==> src/rtl/occ_pkg.sv <==
// Shared types and helpers for the occupancy gate controller.
// Holds the FSM state encoding, the default count width and the alarm timer width helper.
package occ_pkg;

  typedef enum logic {
    ST_OPEN   = 1'b0,
    ST_LOCKED = 1'b1
  } occ_state_e;

  localparam int OCC_WIDTH = 4;

  // Bits needed to hold the value 'cycles' (never less than one bit).
  function automatic int timer_width(input int cycles);
    int w;
    w = $clog2(cycles + 1);
    return (w < 1) ? 1 : w;
  endfunction

endpackage

==> src/rtl/occ_alarm_timer.sv <==
// Retriggerable alarm timer: a load starts (or restarts) a busy window of CYCLES clocks,
// beginning on the clock after the load; clear stops it at once.
module occ_alarm_timer
  import occ_pkg::*;
#(
  parameter int CYCLES = 100
) (
  input  logic CLK,
  input  logic RST_N,
  input  logic clear,
  input  logic load,
  output logic busy
);

  localparam int TW = timer_width(CYCLES);
  localparam logic [TW-1:0] LOAD_VAL = TW'(CYCLES);
  localparam logic [TW-1:0] LAST_VAL = TW'(1);

  logic [TW-1:0] remain_q;
  logic          busy_q;

  // NOTE: state registers use non-blocking assignments so every flop samples pre-edge values.
  always_ff @(posedge CLK or negedge RST_N) begin
    if (!RST_N) begin
      remain_q <= '0;
      busy_q   <= 1'b0;
    end else if (clear) begin
      remain_q <= '0;
      busy_q   <= 1'b0;
    end else if (load) begin
      remain_q <= LOAD_VAL;
      busy_q   <= 1'b1;
    end else begin
      if (remain_q != '0) remain_q <= remain_q - 1'b1;
      // Busy covers remain values CYCLES..1, i.e. exactly CYCLES clocks.
      busy_q <= (remain_q > LAST_VAL);
    end
  end

  assign busy = busy_q;

endmodule

==> src/rtl/occupancy_gate_ctrl.sv <==
// Occupancy controller: turns ENTRY/EXIT pulses into a saturating room count with a hysteretic
// door lock and sticky overflow/underflow flags. Define OCC_ALARM_EN to add the timed ALARM output.
module occupancy_gate_ctrl
  import occ_pkg::*;
#(
  parameter int MAX_COUNT    = 15,
  parameter int HYST         = 2,
  parameter int WIDTH        = OCC_WIDTH,
  parameter int ALARM_CYCLES = 100
) (
  input  logic             CLK,
  input  logic             RST_N,
  input  logic             ENTRY_P,
  input  logic             EXIT_P,
  input  logic             CLEAR,
  output logic [WIDTH-1:0] COUNT,
  output logic             EMPTY,
  output logic             LOCK,
  output logic             OVF_ERR,
  output logic             UNF_ERR,
  output logic             ALARM
);

  if (MAX_COUNT < 2 || MAX_COUNT > (1 << WIDTH) - 1 || HYST < 1 || HYST >= MAX_COUNT ||
      ALARM_CYCLES < 1) begin : g_bad_params
    $error("occupancy_gate_ctrl: illegal parameter combination");
  end

  localparam logic [WIDTH-1:0] FULL_LVL = WIDTH'(MAX_COUNT);
  localparam logic [WIDTH-1:0] OPEN_LVL = WIDTH'(MAX_COUNT - HYST);

  occ_state_e       state_q, state_nxt;
  logic [WIDTH-1:0] count_q, count_nxt;
  logic             empty_q;
  logic             ovf_q, ovf_nxt;
  logic             unf_q, unf_nxt;
  logic             reject;

  // NOTE: every always_comb output is defaulted first so no path leaves a latch behind.
  always_comb begin
    count_nxt = count_q;
    ovf_nxt   = ovf_q;
    unf_nxt   = unf_q;
    reject    = 1'b0;
    state_nxt = state_q;

    if (CLEAR) begin
      count_nxt = '0;
      ovf_nxt   = 1'b0;
      unf_nxt   = 1'b0;
    end else if (ENTRY_P && !EXIT_P) begin
      if (state_q == ST_LOCKED) begin
        ovf_nxt = 1'b1;
        reject  = 1'b1;
      end else begin
        count_nxt = count_q + 1'b1;
      end
    end else if (EXIT_P && !ENTRY_P) begin
      if (count_q != '0) count_nxt = count_q - 1'b1;
      else               unf_nxt   = 1'b1;
    end

    // Lock decisions look at the post-event count so LOCK moves in step with COUNT.
    if (CLEAR) begin
      state_nxt = ST_OPEN;
    end else begin
      case (state_q)
        ST_OPEN:   if (count_nxt == FULL_LVL) state_nxt = ST_LOCKED;
        ST_LOCKED: if (count_nxt <= OPEN_LVL) state_nxt = ST_OPEN;
        default:   state_nxt = ST_OPEN;
      endcase
    end
  end

  always_ff @(posedge CLK or negedge RST_N) begin
    if (!RST_N) begin
      state_q <= ST_OPEN;
      count_q <= '0;
      empty_q <= 1'b1;
      ovf_q   <= 1'b0;
      unf_q   <= 1'b0;
    end else begin
      state_q <= state_nxt;
      count_q <= count_nxt;
      empty_q <= (count_nxt == '0);
      ovf_q   <= ovf_nxt;
      unf_q   <= unf_nxt;
    end
  end

  assign COUNT   = count_q;
  assign EMPTY   = empty_q;
  assign LOCK    = (state_q == ST_LOCKED);
  assign OVF_ERR = ovf_q;
  assign UNF_ERR = unf_q;

`ifdef OCC_ALARM_EN
  occ_alarm_timer #(
    .CYCLES(ALARM_CYCLES)
  ) u_alarm_timer (
    .CLK  (CLK),
    .RST_N(RST_N),
    .clear(CLEAR),
    .load (reject),
    .busy (ALARM)
  );
`else
  assign ALARM = 1'b0;
`endif

endmodule

==> config.mk <==
export PLATFORM = asap7
export DESIGN_NAME = occupancy_gate_ctrl
export DESIGN_NICKNAME = d
export VERILOG_FILES = /design/src/rtl/occ_pkg.sv /design/src/rtl/occ_alarm_timer.sv /design/src/rtl/occupancy_gate_ctrl.sv
export SDC_FILE = /design/constraint.sdc
export NUM_CORES = 1
export LEC_CHECK = 0
export ABC_AREA = 1
export BUFFER_PORTS_ARGS = -buffer_cell BUFx2_ASAP7_75t_R
export CELL_PAD_IN_SITES_DETAIL_PLACEMENT = 1
export CELL_PAD_IN_SITES_GLOBAL_PLACEMENT = 1
export CORE_UTILIZATION = 45
export CORNER = TC
export CTS_BUF_LIST = BUFx4_ASAP7_75t_R
export DETAILED_ROUTE_END_ITERATION = 10
export PLACE_DENSITY = 0.86
export SYNTH_ARGS = -nofsm -noshare
export SYNTH_HDL_FRONTEND = slang
export SYNTH_HIERARCHICAL = 1
export SYNTH_MINIMUM_KEEP_SIZE = 0
export SYNTH_SLANG_ARGS = --single-unit
==> constraint.sdc <==
# times in ps, capacitances in fF
create_clock -name CLK -period 280 [get_ports CLK]
set_input_delay 14 -clock CLK [delete_from_list [all_inputs] [get_ports CLK]]
set_output_delay 14 -clock CLK [all_outputs]
set_load 2 [all_outputs]
==> flow_summary.json, run 1 <==
{
  "fin_crit_sh": 0.901,
  "htreeDepth": 1,
  "drtIter0Drc": 5,
  "crit_required_ps": 309,
  "post_drt_wl_per_cell_um": 1.28,
  "startpoint_type": "register",
  "placed_cells": 137,
  "r2r_cells": 8,
  "clk_latency_ps": 46,
  "grt_max_degree": 9,
  "min_from": "CLEAR",
  "syn-cell-area_sq_um": 11.1,
  "fmaxAchievable_mhz": 3960,
  "design.die.area_sq_um": 48.4,
  "finalClockSkew_ps": 1.06,
  "final_common_cell": "BUFx2",
  "die_h_um": 6.96,
  "clkTransAtPathRegs_ps": 12,
  "start_util": 0.463,
  "synth_area_leader_cell": "DFFASRHQNx1",
  "netlist_top_cells_area": "DFFASRHQNx1, NOR2x1, OAI21x1, NOR2x2, NAND2x2",
  "setup_tns_ps": 0,
  "worstReg2RegEnd": "LOCK",
  "holdPathStages": 3,
  "routed_wl_um": 185,
  "rows": 18,
  "first_pass_iters": 2,
  "tritoncts": "done",
  "cpPeakStageDelay_ps": 86,
  "final_hold_viol_count": 0,
  "synth_top_area_frac": 0.274,
  "grt_pass1_vias": 730,
  "rsz0062_at_grt": "no",
  "synthToLayoutAreaGrowth_pct": 20.4,
  "reg2reg_from": "COUNT[1]",
  "vias": 727,
  "ant_nets": 0,
  "setup_viol": 0,
  "fin_nets": 115,
  "drc_errors": 0,
  "stdcell_count": 144,
  "hp-class": "in2reg",
  "netlist_instances": 84,
  "leakagePower_nw": 9.88,
  "yosysSeqAreaShare": 0.274,
  "clkSinkCount": 8,
  "status": "complete, no violations",
  "yosysWarnings": 32,
  "antenna_cells": 0,
  "arrival_ps": 281,
  "cts_buffers": 3,
  "ys_types": 26,
  "clock_tree.buffer_depth": 2,
  "endpoint_kind": "register",
  "grtUsageTotal": 0.0534,
  "slowest_stage": "DFFASRHQNx1",
  "p_per_area_nw_per_um2": 6960,
  "io_pins": 14,
  "final_cell_mix": "BUFx2, NOR2x1, DFFASRHQNx1, TIEHIx1, OAI21x1",
  "die_w_um": 6.96,
  "hpwlAfterDp_um": 158,
  "tightest_slew_ps": 71.9,
  "worstPathCellList": "BUFx3 > NAND3x1 > OAI21x1 > NOR2x1 > NOR2x1 > NOR2x1 > NAND2x2 > NOR2x2",
  "whs_endpoint": "COUNT[1]",
  "gp_congestion": 0.470,
  "worstSetupPathType": "reg2reg",
  "cts_root_buf": "BUFx4",
  "final_layout_size_suffix_gt1_frac": 0.426,
  "rrSetupSlack_ps": 28,
  "maxSlewViolCount": 0,
  "worstPathMaxFanout": 5,
  "grt_overflow_total": 0,
  "slew_headroom": 0.775,
  "core_sq_um": 23.9,
  "crit_top_cell": "NOR2x1",
  "ys_seq_elements": 8,
  "drv_cap": 0,
  "grt_pass1_wl_um": 323,
  "viasPerCell": 5.05,
  "peakVddDrop_v": 0.00182,
  "syn_avg_cell_area_sq_um": 0.132,
  "portBuffers": 12,
  "period_minus_slack_ps": 252
}
routing by layer:
metal  vias to the layer above  global-route usage  wire length, um
M1                         294                   -                -
M2                         389               0.104               65
M3                          29               0.111              101
M4                          15              0.0162                8
M5                           0              0.0296               10
M6                           0                   0                0
M7                           -                   0                0
cell usage after synthesis, drive strengths merged:
master / number
AND2: 3
AND3: 1
AND4: 1
AO21: 3
AOI21: 6
BUF: 5
DFFASRHQN: 8
INV: 14
NAND2: 11
NAND3: 2
NOR2: 17
NOR3: 1
OAI21: 8
OR3: 1
TIEHI: 1
TIELO: 1
XOR2: 1
flip-flops by register name (all words and copies together) (netlist names):
name     flops
EMPTY        1
OVF_ERR      1
COUNT        4
LOCK         1
UNF_ERR      1
worst max-delay path: cells and delay by family, from the launching register on:
family                 cells  cell delay, ps
AOI/OAI and AO/OA          1              15
DFF                        1              86
buffers and inverters      1              37
and+or+nand+nor            6              96
where the power goes:
| group | internal, W | switching (W) |
|---|---|---|
| clock network | 0.0000191 | 0.0000106 |
| logic | 0.0000135 | 0.0000231 |
| registers | 0.0000244 | 0.00000193 |
logic make-up (layout without fill, tap and decap cells):
family	Yosys count	count (layout)	synth area share
other	2	9	0.00792
AOI/OAI and AO/OA	17	17	0.172
buffers and inverters	19	36	0.158
xor gates and xnor gates	1	1	0.0145
DFF	8	8	0.274
and+or+nand+nor	37	37	0.373
per-stage QoR:
step	worst slack, ps	area [sq um]	total power (W)	util	hold WS (ps)
floorplan	46.0	11.4	0.0000592	-	-12.7
global placement	36.1	12.7	0.0000621	0.532	14.3
detailed placement	34.5	12.7	0.0000625	0.532	14.7
CTS	27.8	13.3	0.0000932	0.557	6.47
global route	16.5	13.3	0.0000966	0.557	6.32
finish	27.7	13.3	0.0000926	0.557	6.78
timing repair:
item,CTS,global route
hold buffers,4,0
setup buffers,0,0
resized for setup,0,0
hold endpoints to repair,11,0
layout make-up:
| class | instances | area, sq um |
|---|---|---|
| inverter | 14 | 0.919 |
| multi-input combinational | 55 | 6.18 |
| clock buffer | 3 | 0.306 |
| fill | 191 | 10.6 |
| sequential | 8 | 3.03 |
| timing repair buffer | 19 | 1.43 |
| tap | 36 | 1.05 |
| tie | 9 | 0.394 |
worst max path at each step:
stage                  start    to  slack (ps)  cells past startpoint
floorplan               LOCK  LOCK          46                      9
global placement    COUNT[1]  LOCK          36                      8
detailed placement  COUNT[1]  LOCK          34                      8
CTS                 COUNT[1]  LOCK          28                      8
global route        COUNT[1]  LOCK          16                      8
finish              COUNT[1]  LOCK          28                      8
Power figures use the tool's default switching activity.
==> inputs of run 2 (changes only) <==
--- a/config.mk
+++ b/config.mk
@@ -6,13 +6,14 @@
 export NUM_CORES = 1
 export LEC_CHECK = 0
 export ABC_AREA = 1
-export BUFFER_PORTS_ARGS = -buffer_cell BUFx2_ASAP7_75t_R
 export CELL_PAD_IN_SITES_DETAIL_PLACEMENT = 1
 export CELL_PAD_IN_SITES_GLOBAL_PLACEMENT = 1
-export CORE_UTILIZATION = 45
+export CORE_UTILIZATION = 50
 export CORNER = TC
 export CTS_BUF_LIST = BUFx4_ASAP7_75t_R
 export DETAILED_ROUTE_END_ITERATION = 10
+export DONT_BUFFER_PORTS = 1
+export GPL_ROUTABILITY_DRIVEN = 0
 export PLACE_DENSITY = 0.86
 export SYNTH_ARGS = -nofsm -noshare
 export SYNTH_HDL_FRONTEND = slang
==> run 2 against run 1 <==
Net effect:
- routed wire length is 9.2% higher
- first-iteration DRC count stayed put
- maximum frequency is 0.85% lower
- non-clock buffer count is 9 lower
- critical path depth stayed put
==> flow_summary.json, run 2 (same netlist as run 1, synthesis figures left out) <==
{
  "ant_nets": 0,
  "die_w_um": 6.70,
  "tritoncts": "done",
  "cts_hold_buf": 7,
  "worstSetupPathType": "reg2reg",
  "drv_cap": 0,
  "rows": 17,
  "endpoint_kind": "register",
  "cts_buffers": 3,
  "rsz0062_at_grt": "no",
  "clkTransAtPathRegs_ps": 13,
  "synthToLayoutAreaGrowth_pct": 14.5,
  "fin_crit_sh": 0.909,
  "worstPathMaxFanout": 6,
  "cts_resized": 0,
  "grt_overflow_total": 0,
  "status": "complete, no violations",
  "maxSlewViolCount": 0,
  "drtIter0Drc": 5,
  "post_drt_wl_per_cell_um": 1.52,
  "finalClockSkew_ps": 1.37,
  "final_common_cell": "NOR2x1",
  "portBuffers": 0,
  "viasPerCell": 5.37,
  "routed_wl_um": 202,
  "peakVddDrop_v": 0.00176,
  "vias": 714,
  "startpoint_type": "register",
  "first_pass_iters": 3,
  "grt_pass1_vias": 723,
  "cts_root_buf": "BUFx4",
  "crit_required_ps": 310,
  "rrSetupSlack_ps": 26,
  "setup_viol": 0,
  "final_cell_mix": "NOR2x1, DFFASRHQNx1, TIEHIx1, OAI21x1, BUFx2",
  "fin_util": 0.594,
  "largest_reg_flops": 4,
  "core_sq_um": 21.3,
  "grt_max_degree": 9,
  "hpwlAfterDp_um": 156,
  "start_util": 0.518,
  "grt_pass1_wl_um": 335,
  "slew_headroom": 0.741,
  "io_pins": 14,
  "leakagePower_nw": 9.11,
  "grtUsageTotal": 0.0633,
  "r2r_cells": 8,
  "fin_nets": 106,
  "drc_errors": 0,
  "clkSinkCount": 8,
  "hp-class": "in2reg",
  "holdPathStages": 3,
  "cts_setup_buffers": 0,
  "arrival_ps": 284,
  "final_hold_viol_count": 0,
  "antenna_cells": 0,
  "clk_latency_ps": 46,
  "clock_tree.buffer_depth": 2,
  "setup_tns_ps": 0,
  "fmaxAchievable_mhz": 3930,
  "die_h_um": 6.70,
  "fillers": 167,
  "p_per_area_nw_per_um2": 7220,
  "design.die.area_sq_um": 44.9,
  "tightest_slew_ps": 83.0,
  "final_layout_size_suffix_gt1_frac": 0.374,
  "htreeDepth": 1,
  "period_minus_slack_ps": 254
}
==> run 2: final timing paths <==
check | to | startpoint
max reg2reg | LOCK | COUNT[1]
min | UNF_ERR | ENTRY_P
min in group asynchronous | COUNT[0] | RST_N
max in group asynchronous | EMPTY | RST_N
min reg2reg | UNF_ERR | UNF_ERR
max | LOCK | COUNT[1]
==> run 2: layout make-up <==
cell class | instances | area (sq um) | share of cell area
tap | 34 | 0.991 | 0.0783
timing repair buffer | 10 | 0.831 | 0.0657
inverter | 14 | 0.919 | 0.0726
sequential | 8 | 3.03 | 0.240
tie | 9 | 0.394 | 0.0311
multi-input combinational | 55 | 6.18 | 0.488
clock buffer | 3 | 0.306 | 0.0242
==> run 2: routing by layer <==
layer | vias to the layer above | wire, um | track usage
M4 | 15 | 14 | 0.0243
M6 | 0 | 0 | 0
M7 | - | 0 | 0
M5 | 0 | 12 | 0.0259
M2 | 389 | 64 | 0.109
M1 | 276 | - | -
M3 | 34 | 112 | 0.148
==> run 2: through the flow <==
stage / instances / area [sq um] / hold WS, ps / setup slack [ps] / total power (W)
2_1_floorplan: 91 / 11.4 / -12.7 / 46.0 / 0.0000592
3_3_place_gp: 123 / 11.8 / -12.2 / 32.9 / 0.0000579
3_5_place_dp: 123 / 11.8 / -12.2 / 28.9 / 0.0000583
4_1_cts: 133 / 12.7 / 7.09 / 26.6 / 0.0000915
5_1_grt: 133 / 12.7 / 8.44 / 16.6 / 0.0000951
6_report: 133 / 12.7 / 7.03 / 25.5 / 0.0000913
==> run 2: power by group <==
group	internal, W	leakage (nW)	switching, W
sequential	0.0000243	1.22	0.00000255
combinational	0.0000122	7.53	0.0000214
clock	0.0000192	0.358	0.0000117
==> run 2: worst max-delay path: stages, from the launching register on <==
cell and delay, ps:
DFFASRHQNx1 90, NOR2x1 30, NAND2x2 28, NOR2x1 17
NOR2x1 18, NOR2x1 14, NOR2x1 18, NAND2x2 13
NOR2x2 9
==> inputs of run 3 (changes only) <==
--- a/config.mk
+++ b/config.mk
@@ -8,6 +8,7 @@
 export ABC_AREA = 1
 export CELL_PAD_IN_SITES_DETAIL_PLACEMENT = 1
 export CELL_PAD_IN_SITES_GLOBAL_PLACEMENT = 1
+export CORE_MARGIN = 0.5
 export CORE_UTILIZATION = 50
 export CORNER = TC
 export CTS_BUF_LIST = BUFx4_ASAP7_75t_R
==> run 3 against run 2 <==
Net effect:
- worst setup slack gained 5.4 ps
- die area shrank 28%
- sequential power shrank 4%
- critical path depth is the same
- final cell count is the same
- worst hold slack gained 0.23 ps
- global-route usage grew 0.70 points
- design area shrank 0.46%
- sequential share of layout area grew 0.11 points
- clock-buffer cell count is the same
- register-to-register slack gained 5 ps
- first-iteration DRC count shrank 40%
- highest routed layer unchanged
==> flow_summary.json, run 3 (same netlist as run 1, synthesis figures left out) <==
{
  "drv_cap": 0,
  "path_delay_family": "simple AND/OR/NAND/NOR gates",
  "worstPathCellList": "BUFx3 > NAND2x2 > NOR2x1 > AOI21x1 > AOI21x1 > NOR2x2 > NOR2x2 > NOR2x2",
  "crit_top_cell": "NOR2x2",
  "rows": 17,
  "period_minus_slack_ps": 249,
  "finalClockSkew_ps": 1.42,
  "peakVddDrop_v": 0.00216,
  "first_pass_iters": 3,
  "cts_setup_buffers": 0,
  "fin_util": 0.591,
  "clk_latency_ps": 46,
  "final_common_cell": "NOR2x1",
  "fmaxAchievable_mhz": 4020,
  "io_pins": 14,
  "cts_root_buf": "BUFx4",
  "hpwlAfterDp_um": 146,
  "final_hold_viol_count": 0,
  "die_w_um": 5.70,
  "final_cell_mix": "NOR2x1, DFFASRHQNx1, TIEHIx1, OAI21x1, BUFx2",
  "grt_max_degree": 9,
  "clock_tree.buffer_depth": 2,
  "worstPathMaxFanout": 4,
  "endpoint_kind": "register",
  "worstSetupPathType": "reg2reg",
  "drtIter0Drc": 3,
  "hp-class": "in2reg",
  "die_h_um": 5.70,
  "cpPeakStageDelay_ps": 76,
  "htreeDepth": 1,
  "grt_overflow_total": 0,
  "p_per_area_nw_per_um2": 7150,
  "largest_reg_flops": 4,
  "cts_buffers": 3,
  "rsz0062_at_grt": "no",
  "grtUsageTotal": 0.0703,
  "crit_required_ps": 310,
  "status": "complete, no violations",
  "design.die.area_sq_um": 32.5,
  "slew_headroom": 0.803,
  "fin_nets": 106,
  "fillers": 162,
  "synthToLayoutAreaGrowth_pct": 14.0,
  "path_buf_inv": 1,
  "tightest_slew_ps": 62.9,
  "grt_pass1_vias": 693,
  "core_sq_um": 21.3,
  "clkSinkCount": 8,
  "setup_viol": 0,
  "antenna_cells": 0,
  "vias": 657,
  "tritoncts": "done",
  "fin_crit_sh": 0.889,
  "post_drt_wl_per_cell_um": 1.27,
  "setup_tns_ps": 0,
  "slowest_stage": "DFFASRHQNx1",
  "startpoint_type": "register",
  "clkTransAtPathRegs_ps": 13,
  "portBuffers": 0,
  "start_util": 0.518,
  "leakagePower_nw": 8.96,
  "ant_nets": 0,
  "final_layout_size_suffix_gt1_frac": 0.374,
  "viasPerCell": 4.94,
  "drc_errors": 0,
  "arrival_ps": 279,
  "routed_wl_um": 169,
  "grt_pass1_wl_um": 299,
  "maxSlewViolCount": 0
}
-- run 3: path summary, 6_finish.rpt --
check / startpoint / to / slack, ps / depth (start not counted)
min in group asynchronous: RST_N / LOCK / 12 / 4
worst min register to register: UNF_ERR / UNF_ERR / 94 / 3
worst max-delay path: COUNT[1] / LOCK / 31 / 8
worst min-delay path: ENTRY_P / UNF_ERR / 7 / 3
max in group asynchronous: RST_N / EMPTY / 239 / 4
worst max register to register: COUNT[1] / LOCK / 31 / 8
-- run 3: tightest hold or removal path: cells and delay by family --
kind | cells | cell delay (ps)
and+or+nand+nor | 2 | 30
AOI/OAI and AO/OA | 1 | 22
-- run 3: final cells by class --
cell class / count / area, sq um / area share
Clock buffer: 3 / 0.306 / 0.0243
Inverter: 14 / 0.919 / 0.0729
Multi-Input combinational cell: 55 / 6.18 / 0.491
Sequential cell: 8 / 3.03 / 0.241
Tap cell: 34 / 0.991 / 0.0787
Tie cell: 9 / 0.394 / 0.0313
Timing Repair Buffer: 10 / 0.773 / 0.0613
-- run 3: timing repair --
item | in CTS | in global routing
gates resized for setup | 0 | 0
endpoints found under the hold margin | 16 | 0
hold buffers | 7 | 0
-- run 3: where the power goes --
group / internal [W] / leakage (nW) / switching [W]
logic: 0.0000118 / 7.39 / 0.0000220
clock network: 0.0000192 / 0.358 / 0.0000111
registers: 0.0000243 / 1.22 / 0.00000158
-- run 3: routing by layer --
metal  vias to the layer above  GRT usage  wire [um]
M2                         340      0.153         63
M5                           0     0.0196          6
M6                           0          0          0
M1                         276          -          -
M4                          12    0.00759          7
M7                           -          0          0
M3                          29      0.159         92
-- run 3: through the flow --
step / setup slack, ps / hold slack [ps] / cells / area (sq um) / total power (W)
after floorplan: 46.0 / -12.7 / 91 / 11.4 / 0.0000592
after global placement: 35.0 / -12.3 / 123 / 11.8 / 0.0000572
after detailed placement: 31.1 / -12.3 / 123 / 11.8 / 0.0000575
after CTS: 30.2 / 7.47 / 133 / 12.6 / 0.0000904
after global routing: 22.1 / 8.72 / 133 / 12.6 / 0.0000932
final: 31.0 / 7.26 / 133 / 12.6 / 0.0000900
